[src/rtl/transmitter_if.sv]
// Byte-write handshake and serial line outputs of the UART transmitter.
// The master drives writes; the slave (transmitter) reports line state.
interface transmitter_if;
  logic [7:0] d_in;
  logic       tx_start;
  logic       tx_ready;
  logic       tx;
  logic       busy;
  logic       tx_done;

  modport master (
    output d_in, tx_start,
    input  tx_ready, tx, busy, tx_done
  );

  modport slave (
    input  d_in, tx_start,
    output tx_ready, tx, busy, tx_done
  );
endinterface

[src/rtl/transmitter.sv]
// UART transmitter: 8N1/8N2 framing with a one-byte holding buffer so that
// back-to-back frames go out with no idle cycles in between.
//
// state   | meaning
// --------+-----------------------------------------------------------
// S_IDLE  | line high, waiting for an accepted write
// S_START | start bit (0) on the line
// S_DATA  | data bits, LSB first, bit_cnt selects the position
// S_STOP  | stop bits (1), stop_cnt selects the position
module transmitter #(
  parameter int CLKS_PER_BIT = 16,
  parameter int STOP_BITS    = 2
) (
  input  logic clk1,
  input  logic reset,
  transmitter_if.slave bus
);

  localparam int             BW        = (CLKS_PER_BIT > 1) ? $clog2(CLKS_PER_BIT) : 1;
  localparam logic [BW-1:0]  BAUD_LAST = BW'(CLKS_PER_BIT - 1);
  localparam logic           STOP_LAST = 1'(STOP_BITS - 1);

  typedef enum logic [1:0] {
    S_IDLE,
    S_START,
    S_DATA,
    S_STOP
  } state_t;

  state_t          state_q, state_d;
  logic [BW-1:0]   baud_q, baud_d;
  logic [2:0]      bit_q, bit_d;
  logic            stop_q, stop_d;
  logic [7:0]      shift_q, shift_d;
  logic [7:0]      buf_q, buf_d;
  logic            buf_full_q, buf_full_d;
  logic            tx_q, tx_d;
  logic            done_q, done_d;
  logic            accept;
  logic            baud_last;
  logic            direct_load;

  assign accept    = bus.tx_start && !buf_full_q;
  assign baud_last = (baud_q == BAUD_LAST);

  always_ff @(posedge clk1) begin
    if (reset) begin
      state_q    <= S_IDLE;
      baud_q     <= '0;
      bit_q      <= '0;
      stop_q     <= 1'b0;
      shift_q    <= '0;
      buf_q      <= '0;
      buf_full_q <= 1'b0;
      tx_q       <= 1'b1;
      done_q     <= 1'b0;
    end else begin
      state_q    <= state_d;
      baud_q     <= baud_d;
      bit_q      <= bit_d;
      stop_q     <= stop_d;
      shift_q    <= shift_d;
      buf_q      <= buf_d;
      buf_full_q <= buf_full_d;
      tx_q       <= tx_d;
      done_q     <= done_d;
    end
  end

  always_comb begin
    state_d     = state_q;
    baud_d      = baud_q;
    bit_d       = bit_q;
    stop_d      = stop_q;
    shift_d     = shift_q;
    buf_d       = buf_q;
    buf_full_d  = buf_full_q;
    tx_d        = tx_q;
    done_d      = 1'b0;
    direct_load = 1'b0;

    case (state_q)
      S_IDLE: begin
        tx_d = 1'b1;
        if (accept) begin
          shift_d     = bus.d_in;
          baud_d      = '0;
          tx_d        = 1'b0;
          state_d     = S_START;
          direct_load = 1'b1;
        end
      end

      S_START: begin
        if (baud_last) begin
          baud_d  = '0;
          bit_d   = '0;
          tx_d    = shift_q[0];
          state_d = S_DATA;
        end else begin
          baud_d = baud_q + 1'b1;
        end
      end

      S_DATA: begin
        if (baud_last) begin
          baud_d = '0;
          if (bit_q == 3'd7) begin
            stop_d  = 1'b0;
            tx_d    = 1'b1;
            state_d = S_STOP;
          end else begin
            bit_d   = bit_q + 3'd1;
            shift_d = {1'b0, shift_q[7:1]};
            tx_d    = shift_q[1];
          end
        end else begin
          baud_d = baud_q + 1'b1;
        end
      end

      S_STOP: begin
        if (baud_last) begin
          baud_d = '0;
          if (stop_q == STOP_LAST) begin
            done_d = 1'b1;
            stop_d = 1'b0;
            if (buf_full_q) begin
              shift_d    = buf_q;
              buf_full_d = 1'b0;
              tx_d       = 1'b0;
              state_d    = S_START;
            end else if (accept) begin
              // A write landing on the final stop edge with an empty buffer
              // goes straight onto the line rather than stranding in the buffer.
              shift_d     = bus.d_in;
              tx_d        = 1'b0;
              state_d     = S_START;
              direct_load = 1'b1;
            end else begin
              tx_d    = 1'b1;
              state_d = S_IDLE;
            end
          end else begin
            stop_d = stop_q + 1'b1;
          end
        end else begin
          baud_d = baud_q + 1'b1;
        end
      end

      default: begin
        tx_d    = 1'b1;
        state_d = S_IDLE;
      end
    endcase

    if (accept && !direct_load) begin
      buf_d      = bus.d_in;
      buf_full_d = 1'b1;
    end
  end

  assign bus.tx_ready = !buf_full_q;
  assign bus.tx       = tx_q;
  assign bus.busy     = (state_q != S_IDLE);
  assign bus.tx_done  = done_q;

endmodule

[src/flat_wrapper.sv]
// flat-port wrapper written by rule: the top's interface ports become plain ports
module transmitter_flat 
#(
  parameter int CLKS_PER_BIT = 16,
  parameter int STOP_BITS    = 2
)
  (clk1, reset, bus_d_in, bus_tx_start, bus_tx_ready, bus_tx, bus_busy, bus_tx_done);
  transmitter_if bus_i ();
  input  logic clk1;
  input  logic reset;
  input wire logic [$bits(bus_i.d_in)-1:0] bus_d_in;
  input wire logic [$bits(bus_i.tx_start)-1:0] bus_tx_start;
  output wire logic [$bits(bus_i.tx_ready)-1:0] bus_tx_ready;
  output wire logic [$bits(bus_i.tx)-1:0] bus_tx;
  output wire logic [$bits(bus_i.busy)-1:0] bus_busy;
  output wire logic [$bits(bus_i.tx_done)-1:0] bus_tx_done;
  assign bus_i.d_in = bus_d_in;
  assign bus_i.tx_start = bus_tx_start;
  assign bus_tx_ready = bus_i.tx_ready;
  assign bus_tx = bus_i.tx;
  assign bus_busy = bus_i.busy;
  assign bus_tx_done = bus_i.tx_done;
  transmitter #(.CLKS_PER_BIT(CLKS_PER_BIT), .STOP_BITS(STOP_BITS)) u_core (.clk1(clk1), .reset(reset), .bus(bus_i));
endmodule
[config.mk]
export PLATFORM = asap7
export DESIGN_NAME = transmitter_flat
export DESIGN_NICKNAME = d
export VERILOG_FILES = /design/src/rtl/transmitter_if.sv /design/src/rtl/transmitter.sv /design/src/flat_wrapper.sv
export SDC_FILE = /design/constraint.sdc
export NUM_CORES = 1
export LEC_CHECK = 0
export BUFFER_PORTS_ARGS = -buffer_cell BUFx2_ASAP7_75t_R
export CAP_MARGIN = 5
export CELL_PAD_IN_SITES_DETAIL_PLACEMENT = 0
export CELL_PAD_IN_SITES_GLOBAL_PLACEMENT = 1
export CORE_MARGIN = 2.5
export CORE_UTILIZATION = 40
export CORNER = BC
export DETAILED_ROUTE_END_ITERATION = 7
export PLACE_DENSITY = 0.72
export SYNTH_ARGS = -nofsm -noshare
export SYNTH_HDL_FRONTEND = slang
export SYNTH_SLANG_ARGS = --single-unit
[constraint.sdc]
# times in ps, capacitances in fF
create_clock -name clk1 -period 230 [get_ports clk1]
set_clock_uncertainty 5 [all_clocks]
set_input_delay 11.5 -clock clk1 [delete_from_list [all_inputs] [get_ports clk1]]
set_output_delay 11.5 -clock clk1 [all_outputs]
set_load 0.5 [all_outputs]
[asap7_excerpts/config.mk]
# Excerpt of asap7/config.mk
# The design's config.mk overrides what is set with ?=.
export DONT_USE_CELLS          = *x1p*_ASAP7* *xp*_ASAP7*
export DONT_USE_CELLS          += SDF* ICG*
export PLACE_DENSITY ?= 0.60
export MIN_ROUTING_LAYER       ?= M2
export MIN_CLK_ROUTING_LAYER   ?= M4
export MAX_ROUTING_LAYER       ?= M7
[asap7_excerpts/tech.lef]
# Excerpt of asap7/lef/asap7_tech_1x_201209.lef
LAYER M2
  TYPE ROUTING ;
  DIRECTION HORIZONTAL ;
  WIDTH 0.018 ;
  PITCH 0.045 0.036 ;
END M2
LAYER M3
  TYPE ROUTING ;
  DIRECTION VERTICAL ;
  PITCH 0.036 ;
  WIDTH 0.018 ;
END M3
LAYER M4
  TYPE ROUTING ;
  DIRECTION HORIZONTAL ;
  PITCH 0.048 ;
  WIDTH 0.024 ;
END M4
LAYER M5
  TYPE ROUTING ;
  DIRECTION VERTICAL ;
  PITCH 0.048 ;
  WIDTH 0.024 ;
END M5
LAYER M6
  TYPE ROUTING ;
  DIRECTION HORIZONTAL ;
  PITCH 0.064 ;
  WIDTH 0.032 ;
END M6
LAYER M7
  TYPE ROUTING ;
  DIRECTION VERTICAL ;
  PITCH 0.064 ;
  WIDTH 0.032 ;
  TYPE ROUTING ;
  DIRECTION VERTICAL ;
END M7
# Excerpt of asap7/lef/asap7sc7p5t_28_R_1x_220121a.lef
SITE asap7sc7p5t
  CLASS CORE ;
  SIZE 0.054 BY 0.270 ;
END asap7sc7p5t
[asap7_excerpts/setRC.tcl]
# Excerpt of asap7/setRC.tcl
# kohm/um and fF/um, for estimates until the routed wires are extracted.
set_layer_rc -layer M2 -resistance 4.62311E-02 -capacitance 1.84542E-01
set_layer_rc -layer M3 -resistance 3.63251E-02 -capacitance 1.53955E-01
set_layer_rc -layer M4 -resistance 2.03083E-02 -capacitance 1.89434E-01
set_layer_rc -layer M5 -resistance 1.93005E-02 -capacitance 1.71593E-01
set_layer_rc -layer M6 -resistance 1.18619E-02 -capacitance 1.76146E-01
set_layer_rc -layer M7 -resistance 1.25311E-02 -capacitance 1.47030E-01
set_wire_rc -signal -resistance 3.23151E-02 -capacitance 1.73323E-01
set_wire_rc -clock -resistance 5.13971E-02 -capacitance 1.44549E-01
[asap7_excerpts/cells.lib]
/* Parts of the Liberty data used for synthesis and timing (excerpt, values as in the source).
   Cells: for some kinds of gate, the type with the most total area after synthesis. Some cells of
   the worst setup path after layout are included. Some of that path's arcs have their delay table,
   with only the index points near the path's slews and loads. Where several tables fit an arc's
   edges, the slowest sets its delay; tables that set no delay on this path are left out. The other
   tables are samples, cut to their first index points. Units and nominal conditions, the same in
   each file, are given once. Everything else is left out. */
/* asap7/lib/NLDM/asap7sc7p5t_AO_RVT_FF_nldm_211120.lib.gz */
library (asap7sc7p5t_AO_RVT_FF_nldm_211120) {
  delay_model : table_lookup;
  capacitive_load_unit (1,ff);
  leakage_power_unit : "1pW";
  time_unit : "1ps";
  voltage_unit : "1V";
  input_threshold_pct_fall : 50;
  input_threshold_pct_rise : 50;
  nom_temperature : 0;
  nom_voltage : 0.77;
  output_threshold_pct_fall : 50;
  output_threshold_pct_rise : 50;
  slew_lower_threshold_pct_fall : 10;
  slew_lower_threshold_pct_rise : 10;
  slew_upper_threshold_pct_fall : 90;
  slew_upper_threshold_pct_rise : 90;
  operating_conditions (PVT_0P77V_0C) {
    process : 1;
    temperature : 0;
    voltage : 0.77;
  }
  cell (AOI211x1_ASAP7_75t_R) {
    area : 0.17496;
    leakage_power () {
      value : 49.4074;
    }
    pin (Y) {
      direction : output;
      function : "(!A1 * !B * !C) + (!A2 * !B * !C)";
      max_capacitance : 46.08;
    }
    pin (A1) {
      direction : input;
      capacitance : 0.91577;
    }
    pin (A2) {
      direction : input;
      capacitance : 0.997;
    }
    pin (B) {
      direction : input;
      capacitance : 0.975073;
    }
    pin (C) {
      direction : input;
      capacitance : 1.05968;
    }
  }
}
/* asap7/lib/NLDM/asap7sc7p5t_OA_RVT_FF_nldm_211120.lib.gz */
library (asap7sc7p5t_OA_RVT_FF_nldm_211120) {
  lu_table_template (delay_template_7x7_x1) {
    variable_1 : input_net_transition;
    variable_2 : total_output_net_capacitance;
  }
  power_lut_template (power_template_7x7_x1) {
    variable_1 : input_transition_time;
    variable_2 : total_output_net_capacitance;
  }
  cell (OA211x2_ASAP7_75t_R) {
    area : 0.11664;
    leakage_power () {
      value : 109.87;
    }
    pin (Y) {
      direction : output;
      function : "(A1 * B * C) + (A2 * B * C)";
      max_capacitance : 92.16;
      timing () {
        related_pin : "B";
        timing_sense : positive_unate;
        timing_type : combinational;
        when : "(A1 * A2 * C)";
        cell_fall (delay_template_7x7_x1) {
          index_1 ("10, 20, 40");
          index_2 ("1.44, 2.88");
          values ( \
            "27.1545, 30.0301", \
            "30.2822, 33.1619", \
            "37.2423, 40.0897" \
          );
        }
      }
      internal_power () {
        related_pin : "C";
        when : "(!A1 * A2 * B)";
        rise_power (power_template_7x7_x1) {
          index_1 ("5, 10, 20");
          index_2 ("1.44, 2.88");
          values ( \
            "0.241871, 0.248194", \
            "0.239628, 0.245737", \
            "0.236844, 0.242005" \
          );
        }
      }
    }
    pin (A1) {
      direction : input;
      capacitance : 0.541166;
    }
    pin (A2) {
      direction : input;
      capacitance : 0.570419;
    }
    pin (B) {
      direction : input;
      capacitance : 0.437017;
    }
    pin (C) {
      direction : input;
      capacitance : 0.447261;
    }
  }
}
/* asap7/lib/NLDM/asap7sc7p5t_SIMPLE_RVT_FF_nldm_211120.lib.gz */
library (asap7sc7p5t_SIMPLE_RVT_FF_nldm_250407) {
  lu_table_template (delay_template_7x7) {
    variable_1 : input_net_transition;
    variable_2 : total_output_net_capacitance;
  }
  cell (NAND2x1_ASAP7_75t_R) {
    area : 0.08748;
    cell_leakage_power : 73.0228;
    leakage_power () {
      value : 73.0228;
    }
    pin (Y) {
      direction : output;
      function : "(!A) + (!B)";
      max_capacitance : 46.08;
      timing () {
        related_pin : "B";
        timing_sense : negative_unate;
        timing_type : combinational;
        cell_fall (delay_template_7x7) {
          index_1 ("20, 40, 80");
          index_2 ("0.72, 1.44, 2.88");
          values ( \
            "7.52647, 9.95867, 13.8238", \
            "9.01385, 12.2779, 17.3905", \
            "10.4924, 14.7092, 21.5665" \
          );
        }
      }
    }
    pin (A) {
      direction : input;
      capacitance : 1.07898;
    }
    pin (B) {
      direction : input;
      capacitance : 1.08055;
    }
  }
  cell (OR4x1_ASAP7_75t_R) {
    area : 0.10206;
    pin (Y) {
      direction : output;
      function : "(A) + (B) + (C) + (D)";
      max_capacitance : 46.08;
      timing () {
        related_pin : "B";
        timing_sense : positive_unate;
        timing_type : combinational;
        cell_fall (delay_template_7x7) {
          index_1 ("20, 40, 80");
          index_2 ("1.44, 2.88");
          values ( \
            "29.6945, 34.3977", \
            "33.656, 38.4304", \
            "39.7957, 44.6894" \
          );
        }
      }
    }
    pin (A) {
      direction : input;
      capacitance : 0.65693;
    }
    pin (B) {
      direction : input;
      capacitance : 0.613645;
    }
    pin (C) {
      direction : input;
      capacitance : 0.612334;
    }
    pin (D) {
      direction : input;
      capacitance : 0.630443;
    }
  }
  cell (OR4x2_ASAP7_75t_R) {
    area : 0.11664;
    pin (Y) {
      direction : output;
      function : "(A) + (B) + (C) + (D)";
      max_capacitance : 92.16;
      timing () {
        related_pin : "D";
        timing_sense : positive_unate;
        timing_type : combinational;
        cell_fall (delay_template_7x7) {
          index_1 ("10, 20");
          index_2 ("5.76, 11.52");
          values ( \
            "40.9294, 49.5161", \
            "42.398, 50.9912" \
          );
        }
      }
    }
    pin (A) {
      direction : input;
      capacitance : 0.656953;
    }
    pin (B) {
      direction : input;
      capacitance : 0.61397;
    }
    pin (C) {
      direction : input;
      capacitance : 0.611683;
    }
    pin (D) {
      direction : input;
      capacitance : 0.629715;
    }
  }
}
/* asap7/lib/NLDM/asap7sc7p5t_SEQ_RVT_FF_nldm_220123.lib */
library (asap7sc7p5t_SEQ_RVT_FF_nldm_220123) {
  lu_table_template (delay_template_7x7) {
    variable_1 : input_net_transition;
    variable_2 : total_output_net_capacitance;
  }
  power_lut_template (passive_power_template_7x1) {
    variable_1 : input_transition_time;
  }
  cell (DFFHQNx1_ASAP7_75t_R) {
    area : 0.2916;
    leakage_power () {
      value : 150.698;
    }
    pin (QN) {
      direction : output;
      function : "IQN";
      max_capacitance : 46.08;
      timing () {
        related_pin : "CLK";
        timing_sense : non_unate;
        timing_type : rising_edge;
        cell_fall (delay_template_7x7) {
          index_1 ("20, 40");
          index_2 ("2.88, 5.76");
          values ( \
            "45.8049, 54.6668", \
            "49.7248, 58.5865" \
          );
        }
      }
    }
    pin (CLK) {
      direction : input;
      capacitance : 0.52201;
      internal_power () {
        when : "(!D * !QN)";
        fall_power (passive_power_template_7x1) {
          index_1 ("5, 10, 20");
          values ( \
            "0.729938, 0.724046, 0.718802" \
          );
        }
      }
    }
    pin (D) {
      direction : input;
      capacitance : 0.62135;
    }
    ff (IQN,IQNN) {
      clocked_on : "CLK";
      next_state : "!D";
    }
  }
}
Use of the excerpt's cells after synthesis.
Instances and area: DFFHQNx1 (number 29, total area 8.456 um^2); OA211x2 (number 18, total area 2.100 um^2); AOI211x1 (number 9, total area 1.575 um^2); NAND2x1 (number 17, total area 1.487 um^2); OR4x1 (number 4, total area 0.408 um^2); OR4x2 (number 1, total area 0.117 um^2); types not in the excerpt (18) (number 98, total area 8.908 um^2); all cells (number 176, total area 23.051 um^2).

Worst setup path after layout, arc by arc. Extracted parasitics: loads include the wires, and delays are computed at the effective capacitance, not at the whole load.

Path kind: register -> register. Clock arrival at the launching flip-flop: 37.6 ps.

Arcs: DFFHQNx1 (timing arc CLK->QN, edge in and out rise->fall, input wire delay 0.0 ps, slew at the input 23.4 ps, fanout 5, load 4.42 fF, cell delay 51.0 ps); OR4x1 (timing arc B->Y, edge in and out fall->fall, input wire delay 0.4 ps, slew at the input 33.7 ps, fanout 2, load 1.58 fF, cell delay 32.8 ps); OR4x2 (timing arc D->Y, edge in and out fall->fall, input wire delay 0.1 ps, slew at the input 15.0 ps, fanout 6, load 6.65 fF, cell delay 42.7 ps); NAND2x2 (timing arc A->Y, edge in and out fall->rise, input wire delay 0.6 ps, slew at the input 26.8 ps, fanout 16, load 14.72 fF, cell delay 31.7 ps); NAND2x1 (timing arc B->Y, edge in and out rise->fall, input wire delay 3.6 ps, slew at the input 54.8 ps, fanout 1, load 0.65 fF, cell delay 9.2 ps); OA211x2 (timing arc B->Y, edge in and out fall->fall, input wire delay 0.1 ps, slew at the input 13.4 ps, fanout 1, load 0.67 fF, cell delay 26.7 ps).

Arrival: 236.7 ps. Data required time: 261.1 ps. Path slack: 24.4 ps.

==> key figures <==
Pwr
  – Leakage: 0.0160 uW
  – Tot Pwr: 468 uW
  – Maximum vdd drop: 0.00342 V
  – Power Dens Cells: 16800 nW/um^2

Layout
  – Layout cell share with drive strength beyond 1: 38.2%
  – Ant. Diodes: 0
  – Number of fill cells: 285
  – Layout area overhead: 20.4%
  – Nets: 222

Logic synthesis
  – Sequential area share after synthesis: 36.7%
  – Synthesized area: between 20 and 25 um^2
  – Yosys reg bits: 29
  – Synth area leaders: DFFHQNx1 (37%), OA211x2 (9.1%), AOI211x1 (6.8%)
  – Synthesized area per cell: around 0.13 um^2
  – Async set or reset register ratio after synthesis: 0%
  – Synth Flop Type: DFFHQNx1
  – Synth Instances: about 180
  – Syn nets: 187
  – Yosys warning total: 1
  – Yosys top cell by area: DFFHQNx1
  – Distinct cells, synth: 24
  – Most frequent cell after synthesis: DFFHQNx1
  – Most instantiated cells after synthesis: DFFHQNx1 (29), OA211x2 (18), NAND2x1 (17), NOR2x1 (17), AO21x1 (15)
  – Top-area cell type share of the netlist area: 36.7%

Place
  – Port Buffers: 14
  – GPL Wtd Cong: 0.505
  – DP HPWL: about 350 um

Route
  – WL final: 485 um
  – Drt first pass iters: 2
  – Via count: 1734
  – DRC Markers: 0
  – Iter 0 DRT Violations: 66
  – Vias/cell: 6.52
  – Post-route ant nets: 0
  – Wire per inst: ~1.8 um

Clock network
  – Clk Latency, worst-skew pair: 38 ps
  – CTS Root Cell: BUFx2
  – Num CTS Buffers: 5
  – CTS tree: built
  – PostCTS Resize Cnt: 0
  – Postcts setup bufs: 0
  – Clk buf depth: 2
  – Clk sinks: 29
  – Clock transition at path regs: 24 ps
  – H-tree depth: 2

Timing
  – Hold Vio Cnt, Final: 0
  – Max_slew headroom: 78.2%
  – Fmax: between 4 and 5 GHz
  – Pins Over Slew Limit: 0
  – # setup viols final: 0
  – Fin crit share: 89.4%
  – Fin crit period: roughly 200 ps
  – RSZ-0062 raised after global routing: false
  – Setup TNS: 0 ps
  – Worst-Margin Slew: 69.8 ps

GRT
  – Vias in the first global route: 1706
  – Grt ovf: 0
  – Largest net degree at the start of global routing: 17
  – First-pass GRT wire length: 775 um
  – GRT Util Overall: 3.66%

Critical path
  – Worst setup EP type: register
  – CP arrival: between 200 and 250 ps
  – Critical path peak fanout: 16
  – CP required: 261 ps
  – RR Startpoint: u_core.baud_q[1]
  – CP startpoint: u_core.baud_q[1]
  – Crit path kind: register to register
  – Crit start category: register

Die
  – Die width: 12.6 um
  – Die Y: 12.6 um
  – Core area: 54.7 um^2
  – Ports: 15
  – Die area: between 150 and 200 um^2
  – Initial Util: a little over two fifths
  – Cell Rows: 27

Hold path
  – Hold Crit Class: primary input to register
  – Hold path start: bus_d_in[4]

Flow run
  – Max-Cap Viols: 0

Status
  – Status: finished clean
## power breakdown
group	leakage (uW)	switching [uW]	internal (uW)
Combinational	0.0105	37.7	40.1
Sequential	0.00469	11.8	204
Clock	0.000810	74.1	99.5
## flip-flops by register name, indices dropped and copies added (netlist names)
| signal | count |
|---|---|
| u_core.buf_q | 8 |
| u_core.shift_q | 8 |
| u_core.baud_q | 4 |
| u_core.bit_q | 3 |
| u_core.state_q | 2 |
| u_core.buf_full_q | 1 |
| u_core.bus.tx | 1 |
| u_core.bus.tx_done | 1 |
| u_core.stop_q | 1 |
## cell type report
class	count	area, um^2	share of cell area [%]
multi-input combinational	124	13.3	47.7
sequential	29	8.46	30.5
timing repair buffer	37	2.87	10.3
tap	54	1.57	5.67
clock buffer	7	0.919	3.31
inverter	14	0.612	2.21
clock inverter	1	0.0729	0.263
## layout by cell type, fill, tap and decap left out, drive strengths merged, types with 2 or more instances in the layout
| cell type | n |
|---|---|
| AOI211 | 9 |
| BUF | 44 |
| AO21 | 15 |
| OR3 | 10 |
| OA211 | 18 |
| AOI21 | 3 |
| INV | 15 |
| OA22 | 7 |
| AND3 | 4 |
| OR4 | 5 |
| NOR2 | 17 |
| OAI21 | 3 |
| AO221 | 2 |
| NAND2 | 18 |
| DFFHQN | 29 |
| OA21 | 6 |
| AND2 | 3 |
## routing by layer
layer / up-vias / GRT usage (%) / wire (um)
M1: 707 / - / -
M2: 951 / 7.53 / 186
M3: 64 / 7.52 / 253
M4: 12 / 1.47 / 32
M5: 0 / 1.15 / 13
M6: 0 / 0 / 0
M7: - / 0 / 0
## logic make-up (layout without fill, tap and decap cells)
kind of cell	count (synthesis)	in the layout	synth area share [%]
AO/OA/AOI/OAI	64	64	33.6
buffers and inverters	23	59	5.82
flip-flops	29	29	36.7
AND/OR/NAND/NOR	60	60	23.9
## critical path, stage by stage (launching register included)
cell and delay [ps]:
DFFHQNx1 51, OR4x1 33, OR4x2 43, NAND2x2 32, NAND2x1 9, OA211x2 27
## path summary, 6_finish.rpt
path	depth (start not counted)	slack, ps	end
setup reg to reg	5	24	u_core.buf_q[1]
hold reg to reg	1	39	u_core.shift_q[2]
hold / removal	3	0.9	u_core.buf_q[4]
setup / recovery	5	24	u_core.buf_q[1]
## stage by stage
stage	cell area (um^2)	worst slack, ps	util (%)	instances	hold WS [ps]
6_report	27.8	24.4	50.7	266	0.932
5_1_grt	27.8	17.9	50.7	266	0.0544
4_1_cts	27.5	25.6	50.2	262	0.254
3_5_place_dp	25.7	24.4	46.9	243	31.1
3_3_place_gp	25.7	27.7	46.9	243	30.9
2_1_floorplan	23.1	19.5	-	176	17.6
## what timing repair did
action                                  CTS  global route
hold buffers                             11             4
endpoints found under the setup margin    0             0
endpoints found under the hold margin    11             4
(Power assumes the default switching activity.)
